## config.mk

```make
export PLATFORM = asap7
export DESIGN_NAME = axi_mem_tester
export DESIGN_NICKNAME = d
export VERILOG_FILES = /design/src/rtl/axi_mem_tester.sv
export SDC_FILE = /design/constraint.sdc
export NUM_CORES = 1
export LEC_CHECK = 0
export ABC_AREA = 1
export BUFFER_PORTS_ARGS = -buffer_cell BUFx3_ASAP7_75t_R
export CORE_ASPECT_RATIO = 2
export CORE_MARGIN = 2
export CORE_UTILIZATION = 45
export CORNER = TC
export CTS_BUF_LIST = BUFx4_ASAP7_75t_R BUFx8_ASAP7_75t_R
export DETAILED_ROUTE_END_ITERATION = 16
export PLACE_DENSITY = 0.72
export SLEW_MARGIN = 30
export SYNTH_ARGS = -nofsm -noshare
export SYNTH_HDL_FRONTEND = slang
export SYNTH_SLANG_ARGS = --single-unit
```

## constraint.sdc

```tcl
# times in ps, capacitances in fF
create_clock -name aclk -period 905 [get_ports aclk]
set_input_delay 135.75 -clock aclk [delete_from_list [all_inputs] [get_ports aclk]]
set_output_delay 135.75 -clock aclk [all_outputs]
set_load 1 [all_outputs]
```

## src/rtl/axi_mem_tester.sv

```systemverilog
// AXI4 memory-test master: writes a seeded pattern over a region, reads it
// back, compares every beat and reports busy/done/pass plus an error count.
module axi_mem_tester #(
    parameter int          DATA_W     = 128,
    parameter int          ADDR_W     = 64,
    parameter int          ID_W       = 2,
    parameter int          BURST_LEN  = 16,
    parameter int          NUM_BURSTS = 64,
    parameter logic [63:0] BASE_ADDR  = 64'h0,
    parameter int          ERR_CNT_W  = 16
) (
    input  logic                   aclk,
    input  logic                   aresetn,
    input  logic                   start,
    input  logic [1:0]             mode,
    input  logic [31:0]            seed,
    output logic                   busy,
    output logic                   done,
    output logic                   pass,
    output logic [ERR_CNT_W-1:0]   err_cnt,
    // write address
    output logic                   awvalid,
    input  logic                   awready,
    output logic [ADDR_W-1:0]      awaddr,
    output logic [7:0]             awlen,
    output logic [2:0]             awsize,
    output logic [1:0]             awburst,
    output logic [ID_W-1:0]        awid,
    output logic [3:0]             awcache,
    output logic [2:0]             awprot,
    output logic                   awlock,
    output logic [3:0]             awqos,
    output logic [3:0]             awregion,
    // write data
    output logic                   wvalid,
    input  logic                   wready,
    output logic [DATA_W-1:0]      wdata,
    output logic [DATA_W/8-1:0]    wstrb,
    output logic                   wlast,
    // write response
    input  logic                   bvalid,
    output logic                   bready,
    input  logic [1:0]             bresp,
    input  logic [ID_W-1:0]        bid,
    // read address
    output logic                   arvalid,
    input  logic                   arready,
    output logic [ADDR_W-1:0]      araddr,
    output logic [7:0]             arlen,
    output logic [2:0]             arsize,
    output logic [1:0]             arburst,
    output logic [ID_W-1:0]        arid,
    output logic [3:0]             arcache,
    output logic [2:0]             arprot,
    output logic                   arlock,
    output logic [3:0]             arqos,
    output logic [3:0]             arregion,
    // read data
    input  logic                   rvalid,
    output logic                   rready,
    input  logic [DATA_W-1:0]      rdata,
    input  logic [1:0]             rresp,
    input  logic                   rlast,
    input  logic [ID_W-1:0]        rid
);

    localparam int LANES       = DATA_W / 32;
    localparam int BYTES       = DATA_W / 8;
    localparam int BURST_BYTES = BURST_LEN * BYTES;
    localparam int SIZE        = $clog2(BYTES);
    localparam int BEAT_W      = $clog2(BURST_LEN + 1);
    localparam int BCNT_W      = $clog2(NUM_BURSTS + 1);

    typedef enum logic [2:0] {
        S_IDLE, S_WR_ADDR, S_WR_DATA, S_WR_RESP, S_RD_ADDR, S_RD_DATA, S_DONE
    } state_t;

    state_t              state, state_nx;
    logic                start_q;
    logic [1:0]          run_mode;
    logic [31:0]         seed_r;
    logic [BCNT_W-1:0]   burst_cnt;
    logic [BEAT_W-1:0]   beat_cnt;
    logic [31:0]         beat_idx;
    logic [31:0]         lane_base;
    logic [DATA_W-1:0]   pat;
    logic [ADDR_W-1:0]   addr;
    logic                start_ok, last_beat, last_burst, wr_only;
    logic                r_bad, r_end, err_inc;
    logic                unused;

    // IDs are never checked; they are all driven 0 on the request side.
    assign unused = ^{bid, rid};

    assign start_ok   = start && !start_q && (state == S_IDLE || state == S_DONE);
    assign last_beat  = (beat_cnt == BEAT_W'(BURST_LEN - 1));
    assign last_burst = (burst_cnt == BCNT_W'(NUM_BURSTS - 1));
    assign wr_only    = (run_mode == 2'd1);

    // Global beat index drives the pattern for both the write and compare side.
    assign beat_idx  = 32'(burst_cnt) * 32'(BURST_LEN) + 32'(beat_cnt);
    assign lane_base = seed_r + beat_idx * 32'(LANES);

    for (genvar g = 0; g < LANES; g++) begin : g_lane
        assign pat[g*32 +: 32] = lane_base + 32'(g);
    end

    // An early rlast ends the burst; a missing one ends it after BURST_LEN beats.
    assign r_bad   = (rdata != pat) || (rresp != 2'b00) || (rlast != last_beat);
    assign r_end   = rlast || last_beat;
    assign err_inc = (state == S_WR_RESP && bvalid && bresp != 2'b00) ||
                     (state == S_RD_DATA && rvalid && r_bad);

    assign addr = ADDR_W'(BASE_ADDR) + ADDR_W'(burst_cnt) * ADDR_W'(BURST_BYTES);

    assign awaddr   = addr;
    assign awlen    = 8'(BURST_LEN - 1);
    assign awsize   = 3'(SIZE);
    assign awburst  = 2'b01;
    assign awid     = '0;
    assign awcache  = 4'b0011;
    assign awprot   = 3'b000;
    assign awlock   = 1'b0;
    assign awqos    = 4'h0;
    assign awregion = 4'h0;
    assign araddr   = addr;
    assign arlen    = 8'(BURST_LEN - 1);
    assign arsize   = 3'(SIZE);
    assign arburst  = 2'b01;
    assign arid     = '0;
    assign arcache  = 4'b0011;
    assign arprot   = 3'b000;
    assign arlock   = 1'b0;
    assign arqos    = 4'h0;
    assign arregion = 4'h0;
    assign wdata    = pat;
    assign wstrb    = '1;

    // State register; reset aborts any run immediately.
    always_ff @(posedge aclk or negedge aresetn) begin
        if (!aresetn) state <= S_IDLE;
        else          state <= state_nx;
    end

    // Next-state: one burst outstanding, write phase then read phase.
    always_comb begin
        state_nx = state;
        case (state)
            S_IDLE, S_DONE: if (start_ok) state_nx = (mode == 2'd2) ? S_RD_ADDR : S_WR_ADDR;
            S_WR_ADDR:      if (awready) state_nx = S_WR_DATA;
            S_WR_DATA:      if (wready && last_beat) state_nx = S_WR_RESP;
            S_WR_RESP: begin
                if (bvalid) begin
                    if (!last_burst)  state_nx = S_WR_ADDR;
                    else if (wr_only) state_nx = S_DONE;
                    else              state_nx = S_RD_ADDR;
                end
            end
            S_RD_ADDR:      if (arready) state_nx = S_RD_DATA;
            S_RD_DATA:      if (rvalid && r_end) state_nx = last_burst ? S_DONE : S_RD_ADDR;
            default:        state_nx = S_IDLE;
        endcase
    end

    // Moore outputs decoded from the state register, so valids are glitch-free.
    always_comb begin
        awvalid = 1'b0;
        wvalid  = 1'b0;
        wlast   = 1'b0;
        bready  = 1'b0;
        arvalid = 1'b0;
        rready  = 1'b0;
        busy    = 1'b1;
        done    = 1'b0;
        case (state)
            S_WR_ADDR: awvalid = 1'b1;
            S_WR_DATA: begin wvalid = 1'b1; wlast = last_beat; end
            S_WR_RESP: bready  = 1'b1;
            S_RD_ADDR: arvalid = 1'b1;
            S_RD_DATA: rready  = 1'b1;
            S_DONE:    begin busy = 1'b0; done = 1'b1; end
            default:   busy = 1'b0;
        endcase
        pass = done && (err_cnt == '0);
    end

    // Run context, beat/burst counters and saturating error counter.
    always_ff @(posedge aclk or negedge aresetn) begin
        if (!aresetn) begin
            start_q   <= 1'b0;
            run_mode  <= 2'd0;
            seed_r    <= 32'h0;
            burst_cnt <= '0;
            beat_cnt  <= '0;
            err_cnt   <= '0;
        end else begin
            start_q <= start;
            if (start_ok) begin
                run_mode  <= mode;
                seed_r    <= seed;
                burst_cnt <= '0;
                beat_cnt  <= '0;
                err_cnt   <= '0;
            end else begin
                if (err_inc && err_cnt != '1) err_cnt <= err_cnt + ERR_CNT_W'(1);
                case (state)
                    S_WR_DATA: if (wready) beat_cnt <= last_beat ? '0 : beat_cnt + BEAT_W'(1);
                    S_WR_RESP: if (bvalid) burst_cnt <= last_burst ? '0 : burst_cnt + BCNT_W'(1);
                    S_RD_DATA: begin
                        if (rvalid) begin
                            beat_cnt <= r_end ? '0 : beat_cnt + BEAT_W'(1);
                            if (r_end) burst_cnt <= last_burst ? '0 : burst_cnt + BCNT_W'(1);
                        end
                    end
                    default: ;
                endcase
            end
        end
    end

endmodule

```

# ---- Word level (Yosys, flattened, before mapping)
# Index checks and enable logic that the tools add are counted.
dict set report op_classes {
  n_addsub 8
  eq_ne 23
  muxes 33
  n_reduce_logical 28
}
# operator n
set ops {}
lappend ops {{inequality test 128 bit} 1}
lappend ops {{adder 32 x 2 -> 32 bit, second input constant} 2}
lappend ops {{2-to-1 mux 7 bit} 5}
lappend ops {{adder 32 x 1 -> 32 bit, second input constant} 1}
lappend ops {{adder 32 x 14 -> 32 bit} 1}
lappend ops {{2-to-1 mux 16 bit} 2}
lappend ops {{2-to-1 mux 5 bit} 5}
lappend ops {{2-to-1 mux 3 bit} 8}
lappend ops {{case mux 3 bit (6 select lines)} 1}
lappend ops {{adder 16 x 1 -> 16 bit, second input constant} 1}
lappend ops {{zero test 16 bit} 1}
lappend ops {{inequality test 16 bit, second input constant} 1}
lappend ops {{case mux 7 bit (2 select lines)} 1}
lappend ops {{adder 11 x 5 -> 12 bit} 1}
lappend ops {{inequality test 3 bit, second input constant} 4}
lappend ops {{logical AND 1 bit} 10}
lappend ops {{inequality test 2 bit, second input constant} 5}
lappend ops {{case mux 5 bit (2 select lines)} 1}
lappend ops {{equality test 3 bit, second input constant} 3}
lappend ops {{2-to-1 mux 1 bit} 8}
lappend ops {{adder 7 x 1 -> 7 bit, second input constant} 1}
lappend ops {{equality test 7 x 6 -> 1 bit, second input constant} 1}
lappend ops {{equality test 3 x 2 -> 1 bit, second input constant} 2}
lappend ops {{AND reduction 6 bit} 1}
lappend ops {{other kinds (17)} 25}
dict set report word_totals {
  register_bits 66
  inputBits 179
  out_inout_bits 359
  wordCells 99
}

# ---- Depth between registers and ports, before layout
# Gate-level depths: netlist (run 1).
dict set report depth {
  depth_word 11
  ltp_mapped 32
  depth_no_buf 30
}

# ---- Worst setup path after synthesis (run 1)
# Ideal clock, no wire load.
dict set report synth_timing {
  path_kind {reg2reg}
  startpoint {reg beat_cnt[1]}
  endpoint {reg err_cnt[14]}
  setup_time_ps 28.3
  arrival_time_ps 762.3
  required_time_ps 876.7
  setup_slack_ps 114.3
  stages_incl_launch_ff 32
  n_path_buf 2
  period_less_slack_ps 790.7
  path_cell_list {DFFASRHQNx1 BUFx2 INVx1 FAx1 NOR2x1 NAND2x1 NOR2x1 OAI21x1 NOR2x1 INVx1 NOR2x2 NAND2x2 NOR2x2 NAND2x2 NOR2x2 INVx3 NOR2x2 NAND2x1 AO21x1 AOI21x1 NAND2x1 NOR2x1 NAND2x1 NOR2x1 NAND2x1 NOR2x1 NAND3x1 OAI21x1 AOI21x1 BUFx4f NAND2x1 OAI21x1}
}
dict set report synth_between {
  elab_chain_cells 10
  elab_cells_between_ends 14
  classes_between {add/sub (5); eq/ne (3); reduce/logical (6)}
}
# element line_no
set synth_lines {}
lappend synth_lines {{start, declared} 83} ;# logic [BEAT_W-1:0] beat_cnt;
lappend synth_lines {{start signal, assigned} 207} ;# S_WR_DATA: if (wready) beat_cnt <= last_beat ? '0 : beat_cnt + BEAT_W'(1);
lappend synth_lines {{start signal, assigned} 211} ;# beat_cnt <= r_end ? '0 : beat_cnt + BEAT_W'(1);
lappend synth_lines {{adder 11 x 5 -> 12 bit} 101} ;# assign beat_idx = 32'(burst_cnt) * 32'(BURST_LEN) + 32'(beat_cnt);
lappend synth_lines {{adder 32 x 14 -> 32 bit} 102} ;# assign lane_base = seed_r + beat_idx * 32'(LANES);
lappend synth_lines {{adder 32 x 1 -> 32 bit or adder 32 x 2 -> 32 bit (tied branches)} 105} ;# assign pat[g*32 +: 32] = lane_base + 32'(g);
lappend synth_lines {{inequality test 128 bit} 109} ;# assign r_bad = (rdata != pat) || (rresp != 2'b00) || (rlast != last_beat);
lappend synth_lines {{logical OR 1 bit} 109}
lappend synth_lines {{logical OR 1 bit (*)} 109}
lappend synth_lines {{logical AND 1 bit (*)} 112} ;# (state == S_RD_DATA && rvalid && r_bad);
lappend synth_lines {{logical OR 1 bit (*)} 111} ;# assign err_inc = (state == S_WR_RESP && bvalid && bresp != 2'b00) ||
lappend synth_lines {{logical AND 1 bit (*)} 205} ;# if (err_inc && err_cnt != '1) err_cnt <= err_cnt + ERR_CNT_W'(1);
lappend synth_lines {{nonzero test 2 bit (no line) (*)} n/a}
lappend synth_lines {{end signal, assigned} 205}
lappend synth_lines {{end, declared} 20} ;# output logic [ERR_CNT_W-1:0] err_cnt,
# Mark *: on every way between the ends. The rest lies on a longest branch, timed or not.
# A chain may end at the register's enable or synchronous reset.

# ---- Final worst setup path (run 1)
dict set report layout_timing {
  startpoint {reg seed_r[2]}
  endpoint {reg err_cnt[15]}
}
dict set report layout_between {
  elab_chain_cells 9
  elab_cells_between_ends 11
  classes_between {add/sub (4); eq/ne (1); reduce/logical (6)}
}
# element line_no
set layout_lines {}
lappend layout_lines {{start, declared} 81} ;# logic [31:0] seed_r;
lappend layout_lines {{start signal, assigned} 192} ;# seed_r <= 32'h0;
lappend layout_lines {{start signal, assigned} 200} ;# seed_r <= seed;
lappend layout_lines {{adder 32 x 14 -> 32 bit (*)} 102}
lappend layout_lines {{adder 32 x 1 -> 32 bit or adder 32 x 2 -> 32 bit (tied branches)} 105}
lappend layout_lines {{inequality test 128 bit (*)} 109}
lappend layout_lines {{logical OR 1 bit (*) (2 in series)} 109}
lappend layout_lines {{logical AND 1 bit (*)} 112}
lappend layout_lines {{logical OR 1 bit (*)} 111}
lappend layout_lines {{logical AND 1 bit (*)} 205}
lappend layout_lines {{nonzero test 2 bit (no line) (*)} n/a}
# Marks and branches as above.

==> impl_metrics.ini, run 1 <==
[timing]
timing_worst_slew_pin_value_ps = 213
period_needed_ps = 866
fmaxAchievable_mhz = 1160
setup_total_negative_slack_ps = 0
grt_setup_unrepaired = false
report.final.setup_viol = 0
layout_worst_path_cycle_share_pct = 95.7
worst_clock_skew_ps = 3.48
post_layout_worst_setup_margin_ps = 39.2
hold_violations = 0
timing_max_transition_violations_final = 0
relSlewSlack_pct = 33.5

[layout]
area.sequential_sq_um = 25.0
mostFrequentLayoutCells = BUFx3_ASAP7_75t_R (352), NAND2x1_ASAP7_75t_R (304), NOR2x1_ASAP7_75t_R (293), INVx1_ASAP7_75t_R (266), TIELOx1_ASAP7_75t_R (160)
mostFrequentLayoutCell = BUFx3_ASAP7_75t_R
antenna_cells_inserted = 0
multiInputGateArea_sq_um = 159
fin_nets = 2557
filler_cells = 2591
area_growth_from_synthesis_to_layout_pct = 15.5
post_route_cells_drive_above_1_share_pct = 27.4

[route]
routed_via_density = 6.50
drt.antenna.violating_nets = 0
detailroute.via_count = 16900
postRouteWirelength_microns = 6760
average_wire_length_per_cell_after_detail_routing_microns = 2.59
drt_first_iter_violations = 205
drc_errors = 0
detail_route.first_pass.iterations = 4

[synth]
mappedNetlistArea_sq_um = 214
ys_seq_area_share_pct = 11.7
synthesis.instances = 1998
synth_seq_cells = 66
synth_top_flop_cell = DFFASRHQNx1_ASAP7_75t_R
synth.lib_cells_used.distinct = 47
ys.warnings.count = 1
postSynthAreaPerCell_sq_um = 0.107
synth_async_sr_flop_share_pct = 100

[setup_path]
critPathTopFamily = simple AND/OR/NAND/NOR gates
timing.critical_path.fanout_max = 6
cp.arrival_ps = 899
r2r_start = seed_r[2]
reg2reg_setup_slack_ps = 39
timing.critical_path.slowest_cell_delay_ps = 87
regToRegEndpoint = err_cnt[15]
critPathCaptureType = flip-flop
worst-setup-path-type = reg -> reg
setup.worst_path.start_class = flip-flop
ff2ff_path_depth = 29
cp_slowest_cell = DFFASRHQNx1_ASAP7_75t_R
worstPathRequired_ps = 938
timing.critical_path.buf_inv = 3

[floorplanning]
initial_standard_cell_utilization_of_the_core_pct = 45.8
fp.dieArea_sq_um = 678
floorplan.die.width_microns = 19.4
io_pins = 538
die-height_microns = 34.9
core.rowCount = 113
core_region_area_sq_um = 468

[power]
power.density_nw_per_um2 = 8270
power.leakage_nw = 175
ir_drop_v = 0.00283

[clock_tree]
cts.sinks = 66
clk_root_buffer_cell = BUFx8_ASAP7_75t_R
h-tree-depth = 3
cts.reportedPaths.clkPinSlew_ps = 17
cts_buffers = 9
ctsHoldBuffers = 0
tritoncts_clock_tree = built
cts.repair_timing.setup_buffer_count = 0
clk_latency_ps = 56
cts_resized = 0
cts.path.max_buffers = 2

[global_route]
grt-ovfl-total = 0
first_global_vias = 16500
grt_max_degree = 67
global_route.usage.total_pct = 11.7
global_route_wire_length_before_repair_microns = 9820

[placed_design]
preCtsSetupSlack_ps = 40.4
post-dp-hpwl_microns = 6210
port_buffers = 341
gp_routability_congestion = 0.671

[hold_path]
min_to = err_cnt[13]
hold_path.class = reg -> reg
timing.hold.worst_path_depth = 1
worstHoldStart = err_cnt[13]

[status]
run_status = finished clean

[run]
maxCapViolCount = 0
metrics by stage:
step | hold slack [ps] | utilization (%) | instances | power (W) | area [sq um]
2_1_floorplan | 57.4 | - | 2254 | 0.00155 | 226
3_3_place_gp | 59.5 | 52.3 | 2590 | 0.00196 | 245
5_1_grt | 63.0 | 52.9 | 2608 | 0.00214 | 248
6_report | 61.0 | 52.9 | 2608 | 0.00205 | 248
3_5_place_dp | 60.5 | 52.3 | 2590 | 0.00198 | 245
4_1_cts | 60.7 | 52.8 | 2606 | 0.00206 | 247
cell families (layout without fill, tap and decap cells):
family / count (synthesis) / in the layout / synth area share [%]
simple gates: 901 / 901 / 43.5
buf+inv: 518 / 646 / 14.3
compound gates: 344 / 344 / 18.0
xor+xnor: 164 / 164 / 12.3
flops: 66 / 66 / 11.7
fa+ha+maj: 3 / 3 / 0.218
other cells: 2 / 258 / 0.0408
metal layers:
metal	track usage, %	wire [microns]	vias up
M7	0.163	10	-
M6	0.00896	0	2
M5	6.11	545	4
M4	6.66	953	238
M1	-	-	6551
M2	20.8	2070	8957
M3	23.6	3180	1192
sequential cells by signal, indices dropped and copies added, names as in the netlist:
register   flops
seed_r        32
state          3
run_mode       2
start_q        1
beat_cnt       5
burst_cnt      7
err_cnt       16
cell usage after synthesis (all sizes together) (42+ instances only):
| library cell | instances | share of area, % |
|---|---|---|
| NAND2 | 328 | 14 |
| BUF | 242 | 8.5 |
| NOR3 | 47 | 3.6 |
| NAND3 | 93 | 7.1 |
| DFFASRHQN | 66 | 12 |
| XOR2 | 136 | 10 |
| AOI21 | 123 | 6.7 |
| NOR2 | 324 | 14 |
| OAI21 | 140 | 7.6 |
| AO21 | 60 | 2.4 |
| AND3 | 42 | 1.7 |
| INV | 276 | 5.7 |
how the worst max path moves through the flow:
stage | startpoint | slack (ps) | end | cells after the start
6_report | seed_r[2] | 39 | err_cnt[15] | 29
5_1_grt | seed_r[2] | 2 | err_cnt[0] | 31
4_1_cts | seed_r[2] | 39 | err_cnt[15] | 26
3_5_place_dp | seed_r[2] | 40 | err_cnt[0] | 27
3_3_place_gp | seed_r[2] | 50 | err_cnt[0] | 27
2_1_floorplan | beat_cnt[1] | 114 | err_cnt[14] | 31
report_power, final:
group	leakage, nW	internal [W]	total (W)	switching, W
Sequential	10.8	0.000132	0.000196	0.0000641
Combinational	161	0.000745	0.00178	0.00103
Clock	2.95	0.0000403	0.0000768	0.0000365
Total	175	0.000917	0.00205	0.00113
final cells by class:
| class | instances | share of cell area (%) |
|---|---|---|
| multi-input combinational | 1412 | 64.1 |
| timing repair buffer | 354 | 12.7 |
| sequential | 66 | 10.1 |
| inverter | 276 | 4.97 |
| tie | 258 | 4.56 |
| tap | 226 | 2.66 |
| clock buffer | 10 | 0.706 |
| clock inverter | 6 | 0.200 |
worst register-to-register path: cells and delay by family, from the launching register on:
| kind | cells | stage delay (ps) |
|---|---|---|
| adder cells (fa/ha/maj) | 1 | 33 |
| AO/OA/AOI/OAI | 5 | 98 |
| flip-flops | 1 | 87 |
| buffers and inverters | 3 | 76 |
| AND/OR/NAND/NOR | 20 | 549 |
Power figures use the tool's default switching activity.
==> inputs of run 2 (changes only) <==
--- a/config.mk
+++ b/config.mk
@@ -9,11 +9,11 @@
 export BUFFER_PORTS_ARGS = -buffer_cell BUFx3_ASAP7_75t_R
 export CORE_ASPECT_RATIO = 2
 export CORE_MARGIN = 2
-export CORE_UTILIZATION = 45
+export CORE_UTILIZATION = 55
 export CORNER = TC
-export CTS_BUF_LIST = BUFx4_ASAP7_75t_R BUFx8_ASAP7_75t_R
+export CTS_BUF_LIST = BUFx8_ASAP7_75t_R
 export DETAILED_ROUTE_END_ITERATION = 16
-export PLACE_DENSITY = 0.72
+export PLACE_DENSITY = 0.85
 export SLEW_MARGIN = 30
 export SYNTH_ARGS = -nofsm -noshare
 export SYNTH_HDL_FRONTEND = slang
==> impl_metrics.ini, run 2 (synthesis results as in run 1) <==
[placed_design]
gp_routability_congestion = 0.712
preCtsSetupSlack_ps = 11.6
post-dp-hpwl_microns = 6000
post_dp_area_sq_um = 244
port_buffers = 341

[setup_path]
r2r_start = beat_cnt[1]
timing.critical_path.buf_inv = 3
critPathCaptureType = flip-flop
timing.critical_path.fanout_max = 7
timing.critical_path.slowest_cell_delay_ps = 84
cp.arrival_ps = 906
cp_common_cell = AOI21x1_ASAP7_75t_R
cp_slowest_cell = DFFASRHQNx1_ASAP7_75t_R
setup.worst_path.start_class = flip-flop
startpoint = beat_cnt[1]
worstPathRequired_ps = 934
worst-setup-path-type = reg -> reg
critPathTopFamily = simple AND/OR/NAND/NOR gates

[floorplanning]
floorplan.die.width_microns = 18.0
die-height_microns = 31.9
fp.dieArea_sq_um = 573
initial_standard_cell_utilization_of_the_core_pct = 56.1
core.rowCount = 102
io_pins = 538
core_region_area_sq_um = 382

[route]
average_wire_length_per_cell_after_detail_routing_microns = 2.53
detail_route.first_pass.iterations = 6
postRouteWirelength_microns = 6530
drt_first_iter_violations = 241
routed_via_density = 6.65
drt.antenna.violating_nets = 0
detailroute.via_count = 17200
drc_errors = 0

[layout]
biggestRegsByFlops = seed_r: 32 flops, err_cnt: 16 flops, burst_cnt: 7 flops
multiInputGateArea_sq_um = 159
mostFrequentLayoutCells = BUFx3_ASAP7_75t_R (351), NAND2x1_ASAP7_75t_R (304), NOR2x1_ASAP7_75t_R (293), INVx1_ASAP7_75t_R (268), TIELOx1_ASAP7_75t_R (160)
max_reg_flops = 32
finalInstanceArea_sq_um = 247
post_route_cells_drive_above_1_share_pct = 27.3
mostFrequentLayoutCell = BUFx3_ASAP7_75t_R
area_growth_from_synthesis_to_layout_pct = 15.2
area.sequential_sq_um = 25.0
antenna_cells_inserted = 0
register_with_the_most_flip_flops = seed_r
fin_nets = 2557
filler_cells = 2060

[hold_path]
worstHoldStart = err_cnt[13]
hold_path.class = reg -> reg

[clock_tree]
cts.reportedPaths.clkPinSlew_ps = 14
h-tree-depth = 3
cts.sinks = 66
cts_buffers = 9
clk_latency_ps = 54
cts.path.max_buffers = 2
tritoncts_clock_tree = built
ctsHoldBuffers = 0
clk_root_buffer_cell = BUFx8_ASAP7_75t_R

[run]
maxCapViolCount = 0

[global_route]
global_route_wire_length_before_repair_microns = 9600
grt_max_degree = 67
grt-ovfl-total = 0
first_global_vias = 17000
global_route.usage.total_pct = 13.4

[power]
ir_drop_v = 0.00348
power.leakage_nw = 175
power.density_nw_per_um2 = 8300

[timing]
report.final.setup_viol = 0
relSlewSlack_pct = 34.6
timing_worst_slew_pin_value_ps = 209
fmaxAchievable_mhz = 1140
setup_total_negative_slack_ps = 0
post_layout_worst_setup_margin_ps = 27.9
timing_max_transition_violations_final = 0
period_needed_ps = 877
hold_violations = 0
worst_clock_skew_ps = 2.81
layout_worst_path_cycle_share_pct = 96.9
grt_setup_unrepaired = false

[status]
run_status = finished clean
## run 2: changes by cell type in the layout (fill, tap and decap cells not counted), sizes merged
cell and delta:
BUF +3, INV -3
## run 2: per-layer routing
| layer | global-route usage, % | vias to the layer above | routed length (microns) |
|---|---|---|---|
| M1 | - | 6551 | - |
| M4 | 6.53 | 326 | 934 |
| M7 | 1.10 | - | 63 |
| M2 | 23.2 | 8954 | 1860 |
| M6 | 0.0430 | 12 | 2 |
| M3 | 26.8 | 1330 | 3020 |
| M5 | 8.43 | 15 | 660 |
## run 2: metrics by stage
stage | hold WS [ps] | power [W] | utilization, % | instances
after floorplan | 57.4 | 0.00155 | - | 2254
final | 59.9 | 0.00205 | 64.7 | 2586
after global routing | 62.8 | 0.00213 | 64.7 | 2586
after global placement | 59.3 | 0.00195 | 63.9 | 2567
after detailed placement | 60.1 | 0.00197 | 63.9 | 2567
after CTS | 59.8 | 0.00205 | 64.5 | 2583
## run 2: repair_timing
| action | in CTS | in global routing |
|---|---|---|
| endpoints found under the hold margin | 0 | 0 |
| gates resized for setup | 0 | 0 |
| endpoints found under the setup margin | 0 | 12 |
| setup buffers | 0 | 1 |
## run 2: final timing paths
| path | to | slack, ps | depth (start not counted) |
|---|---|---|---|
| worst min register to register | err_cnt[13] | 60 | 1 |
| max in group asynchronous | seed_r[3] | 750 | 2 |
| worst min-delay path | err_cnt[13] | 60 | 1 |
| worst max register to register | err_cnt[15] | 28 | 26 |
| min in group asynchronous | err_cnt[14] | 83 | 1 |
| worst max-delay path | err_cnt[15] | 28 | 26 |
## run 2: worst reg2reg max path, stage by stage (launching register included)
cell,delay [ps]
DFFASRHQNx1_ASAP7_75t_R,84
INVx1_ASAP7_75t_R,30
FAx1_ASAP7_75t_R,35
INVx1_ASAP7_75t_R,28
NAND2x1_ASAP7_75t_R,32
AOI21x1_ASAP7_75t_R,23
NAND2x1_ASAP7_75t_R,18
AOI21x1_ASAP7_75t_R,21
AOI21x1_ASAP7_75t_R,45
OAI21x1_ASAP7_75t_R,35
XOR2x2_ASAP7_75t_R,60
NOR2x1_ASAP7_75t_R,39
NAND3x1_ASAP7_75t_R,57
NOR2x1_ASAP7_75t_R,53
AOI21x1_ASAP7_75t_R,30
NOR2x2_ASAP7_75t_R,16
XOR2x2_ASAP7_75t_R,36
NOR2x1_ASAP7_75t_R,22
NAND2x1_ASAP7_75t_R,24
NOR2x1_ASAP7_75t_R,14
NAND2x1_ASAP7_75t_R,24
NOR3x1_ASAP7_75t_R,22
AOI21x1_ASAP7_75t_R,31
NOR2x2_ASAP7_75t_R,28
INVx2_ASAP7_75t_R,22
NAND2x1_ASAP7_75t_R,13
AOI21x1_ASAP7_75t_R,13
## run 2: area by class of cell
class	instances	area share, %
clock buffer	13	0.920
clock inverter	3	0.0649
inverter	276	4.98
multi-input combinational	1412	64.2
sequential	66	10.1
tap	204	2.41
tie	258	4.57
timing repair buffer	354	12.7
## run 2: where the power goes
group          switching, W  internal, W
Clock             0.0000316    0.0000491
Combinational       0.00103     0.000745
Sequential        0.0000638     0.000132
==> inputs of run 3 (changes only) <==
--- a/config.mk
+++ b/config.mk
@@ -13,7 +13,9 @@
 export CORNER = TC
 export CTS_BUF_LIST = BUFx8_ASAP7_75t_R
 export DETAILED_ROUTE_END_ITERATION = 16
+export HOLD_SLACK_MARGIN = 6.0
 export PLACE_DENSITY = 0.85
+export RECOVER_POWER = 25
 export SLEW_MARGIN = 30
 export SYNTH_ARGS = -nofsm -noshare
 export SYNTH_HDL_FRONTEND = slang
==> impl_metrics.ini, run 3 (synthesis results as in run 1) <==
[layout]
mostFrequentLayoutCells = BUFx3_ASAP7_75t_R (344), NAND2x1_ASAP7_75t_R (304), NOR2x1_ASAP7_75t_R (293), INVx1_ASAP7_75t_R (268), TIELOx1_ASAP7_75t_R (160)
mostFrequentLayoutCell = BUFx3_ASAP7_75t_R
area_growth_from_synthesis_to_layout_pct = 15.0
max_reg_flops = 32
biggestRegsByFlops = seed_r: 32 flops, err_cnt: 16 flops, burst_cnt: 7 flops
antenna_cells_inserted = 0
fin_nets = 2557
register_with_the_most_flip_flops = seed_r
post_route_cells_drive_above_1_share_pct = 27.3

[setup_path]
critPathCaptureType = flip-flop
ff2ff_path_depth = 26
startpoint = beat_cnt[1]
reg2reg_setup_slack_ps = 29
r2r_start = beat_cnt[1]
crit_end = err_cnt[15]
setup.worst_path.start_class = flip-flop
cp.arrival_ps = 905
regToRegEndpoint = err_cnt[15]
timing.critical_path.fanout_max = 7
worst-setup-path-type = reg -> reg
worstPathRequired_ps = 934

[global_route]
grt-ovfl-total = 0
first_global_vias = 17000
global_route.usage.total_pct = 13.4
grt_max_degree = 67
global_route_wire_length_before_repair_microns = 9600

[route]
detail_route.first_pass.iterations = 5
detailroute.via_count = 17200
average_wire_length_per_cell_after_detail_routing_microns = 2.53
m3RoutedLength_microns = 3030
highest_layer = M7
postRouteWirelength_microns = 6540
routed_via_density = 6.67
wl_m4_microns = 931
wirelength_m2_microns = 1850
drt.antenna.violating_nets = 0
drc_errors = 0
drt_first_iter_violations = 221

[floorplanning]
floorplan.die.width_microns = 18.0
initial_standard_cell_utilization_of_the_core_pct = 56.1
io_pins = 538
fp.dieArea_sq_um = 573
die-height_microns = 31.9
core.rowCount = 102
core_region_area_sq_um = 382

[clock_tree]
ctsHoldBuffers = 0
tritoncts_clock_tree = built
cts.reportedPaths.clkPinSlew_ps = 14
cts.path.max_buffers = 2
h-tree-depth = 3
clk_latency_ps = 54
cts_buffers = 9
cts.sinks = 66
clk_root_buffer_cell = BUFx8_ASAP7_75t_R

[placed_design]
post-dp-hpwl_microns = 6000
port_buffers = 341
gp_routability_congestion = 0.712

[power]
power.density_nw_per_um2 = 8320
ir_drop_v = 0.00348
power.leakage_nw = 174

[timing]
hold_violations = 0
setup_total_negative_slack_ps = 0
grt_setup_unrepaired = false
period_needed_ps = 876
report.final.setup_viol = 0
layout_worst_path_cycle_share_pct = 96.8
relSlewSlack_pct = 35.6
fmaxAchievable_mhz = 1140
worst_clock_skew_ps = 2.89
timing_max_transition_violations_final = 0
timing_worst_slew_pin_value_ps = 206
fin_hold_ws_ps = 60.0

[status]
run_status = finished clean

[hold_path]
worstHoldStart = err_cnt[13]
hold_path.class = reg -> reg

[run]
maxCapViolCount = 0
## run 3: area by class of cell
| cell class | instances | area (sq um) |
|---|---|---|
| fillers | 2068 | 136 |
| flip-flops and latches | 66 | 25.0 |
| clock buffers | 13 | 2.27 |
| repair buffers | 354 | 30.9 |
| tie cells | 258 | 11.3 |
| multi-input cells | 1412 | 159 |
| well taps | 204 | 5.95 |
| clock inverters | 3 | 0.160 |
| inverters | 276 | 12.3 |
## run 3: worst min path at each step
stage,end,slack [ps],depth (start not counted)
CTS,err_cnt[13],60,1
finish,err_cnt[13],60,1
floorplan,err_cnt[13],57,1
global route,err_cnt[13],63,1
detailed placement,err_cnt[13],60,1
global placement,err_cnt[13],59,1
## run 3: where the power goes
part / switching (W) / internal, W
registers: 0.0000638 / 0.000132
logic: 0.00103 / 0.000744
clock network: 0.0000315 / 0.0000491
## run 3: what timing repair did
| item | CTS | global route |
|---|---|---|
| endpoints found under the hold margin | 0 | 0 |
| gates resized for setup | 0 | 0 |
| endpoints found under the setup margin | 0 | 12 |
| setup buffers | 0 | 1 |
## run 3: routing by layer
metal	vias up	track usage (%)
M1	6548	-
M2	8970	23.2
M3	1375	26.8
M4	312	6.53
M5	17	8.43
M6	14	0.0430
M7	-	1.10
## run 3: per-stage QoR
step	area [sq um]	total power [W]	utilization [%]	setup slack, ps	std cells
5_1_grt	247	0.00213	64.5	1.20	2586
6_report	247	0.00205	64.5	29.1	2586
4_1_cts	246	0.00205	64.5	13.0	2583
2_1_floorplan	226	0.00155	-	114	2254
3_5_place_dp	244	0.00197	63.9	11.6	2567
3_3_place_gp	244	0.00195	63.9	21.5	2567
## run 3: critical path, stage by stage, from the launching register on
cell,delay (ps)
DFFASRHQNx1_ASAP7_75t_R,84
INVx1_ASAP7_75t_R,30
FAx1_ASAP7_75t_R,35
INVx1_ASAP7_75t_R,28
NAND2x1_ASAP7_75t_R,32
AOI21x1_ASAP7_75t_R,22
NAND2x1_ASAP7_75t_R,18
AOI21x1_ASAP7_75t_R,20
AOI21x1_ASAP7_75t_R,44
OAI21x1_ASAP7_75t_R,34
XOR2x2_ASAP7_75t_R,60
NOR2x1_ASAP7_75t_R,37
NAND3x1_ASAP7_75t_R,55
NOR2x1_ASAP7_75t_R,52
AOI21x1_ASAP7_75t_R,30
NOR2x2_ASAP7_75t_R,16
XOR2x2_ASAP7_75t_R,36
NOR2x1_ASAP7_75t_R,22
NAND2x1_ASAP7_75t_R,23
NOR2x1_ASAP7_75t_R,14
NAND2x1_ASAP7_75t_R,24
NOR3x1_ASAP7_75t_R,22
AOI21x1_ASAP7_75t_R,30
NOR2x2_ASAP7_75t_R,26
INVx2_ASAP7_75t_R,21
NAND2x1_ASAP7_75t_R,12
AOI21x1_ASAP7_75t_R,13
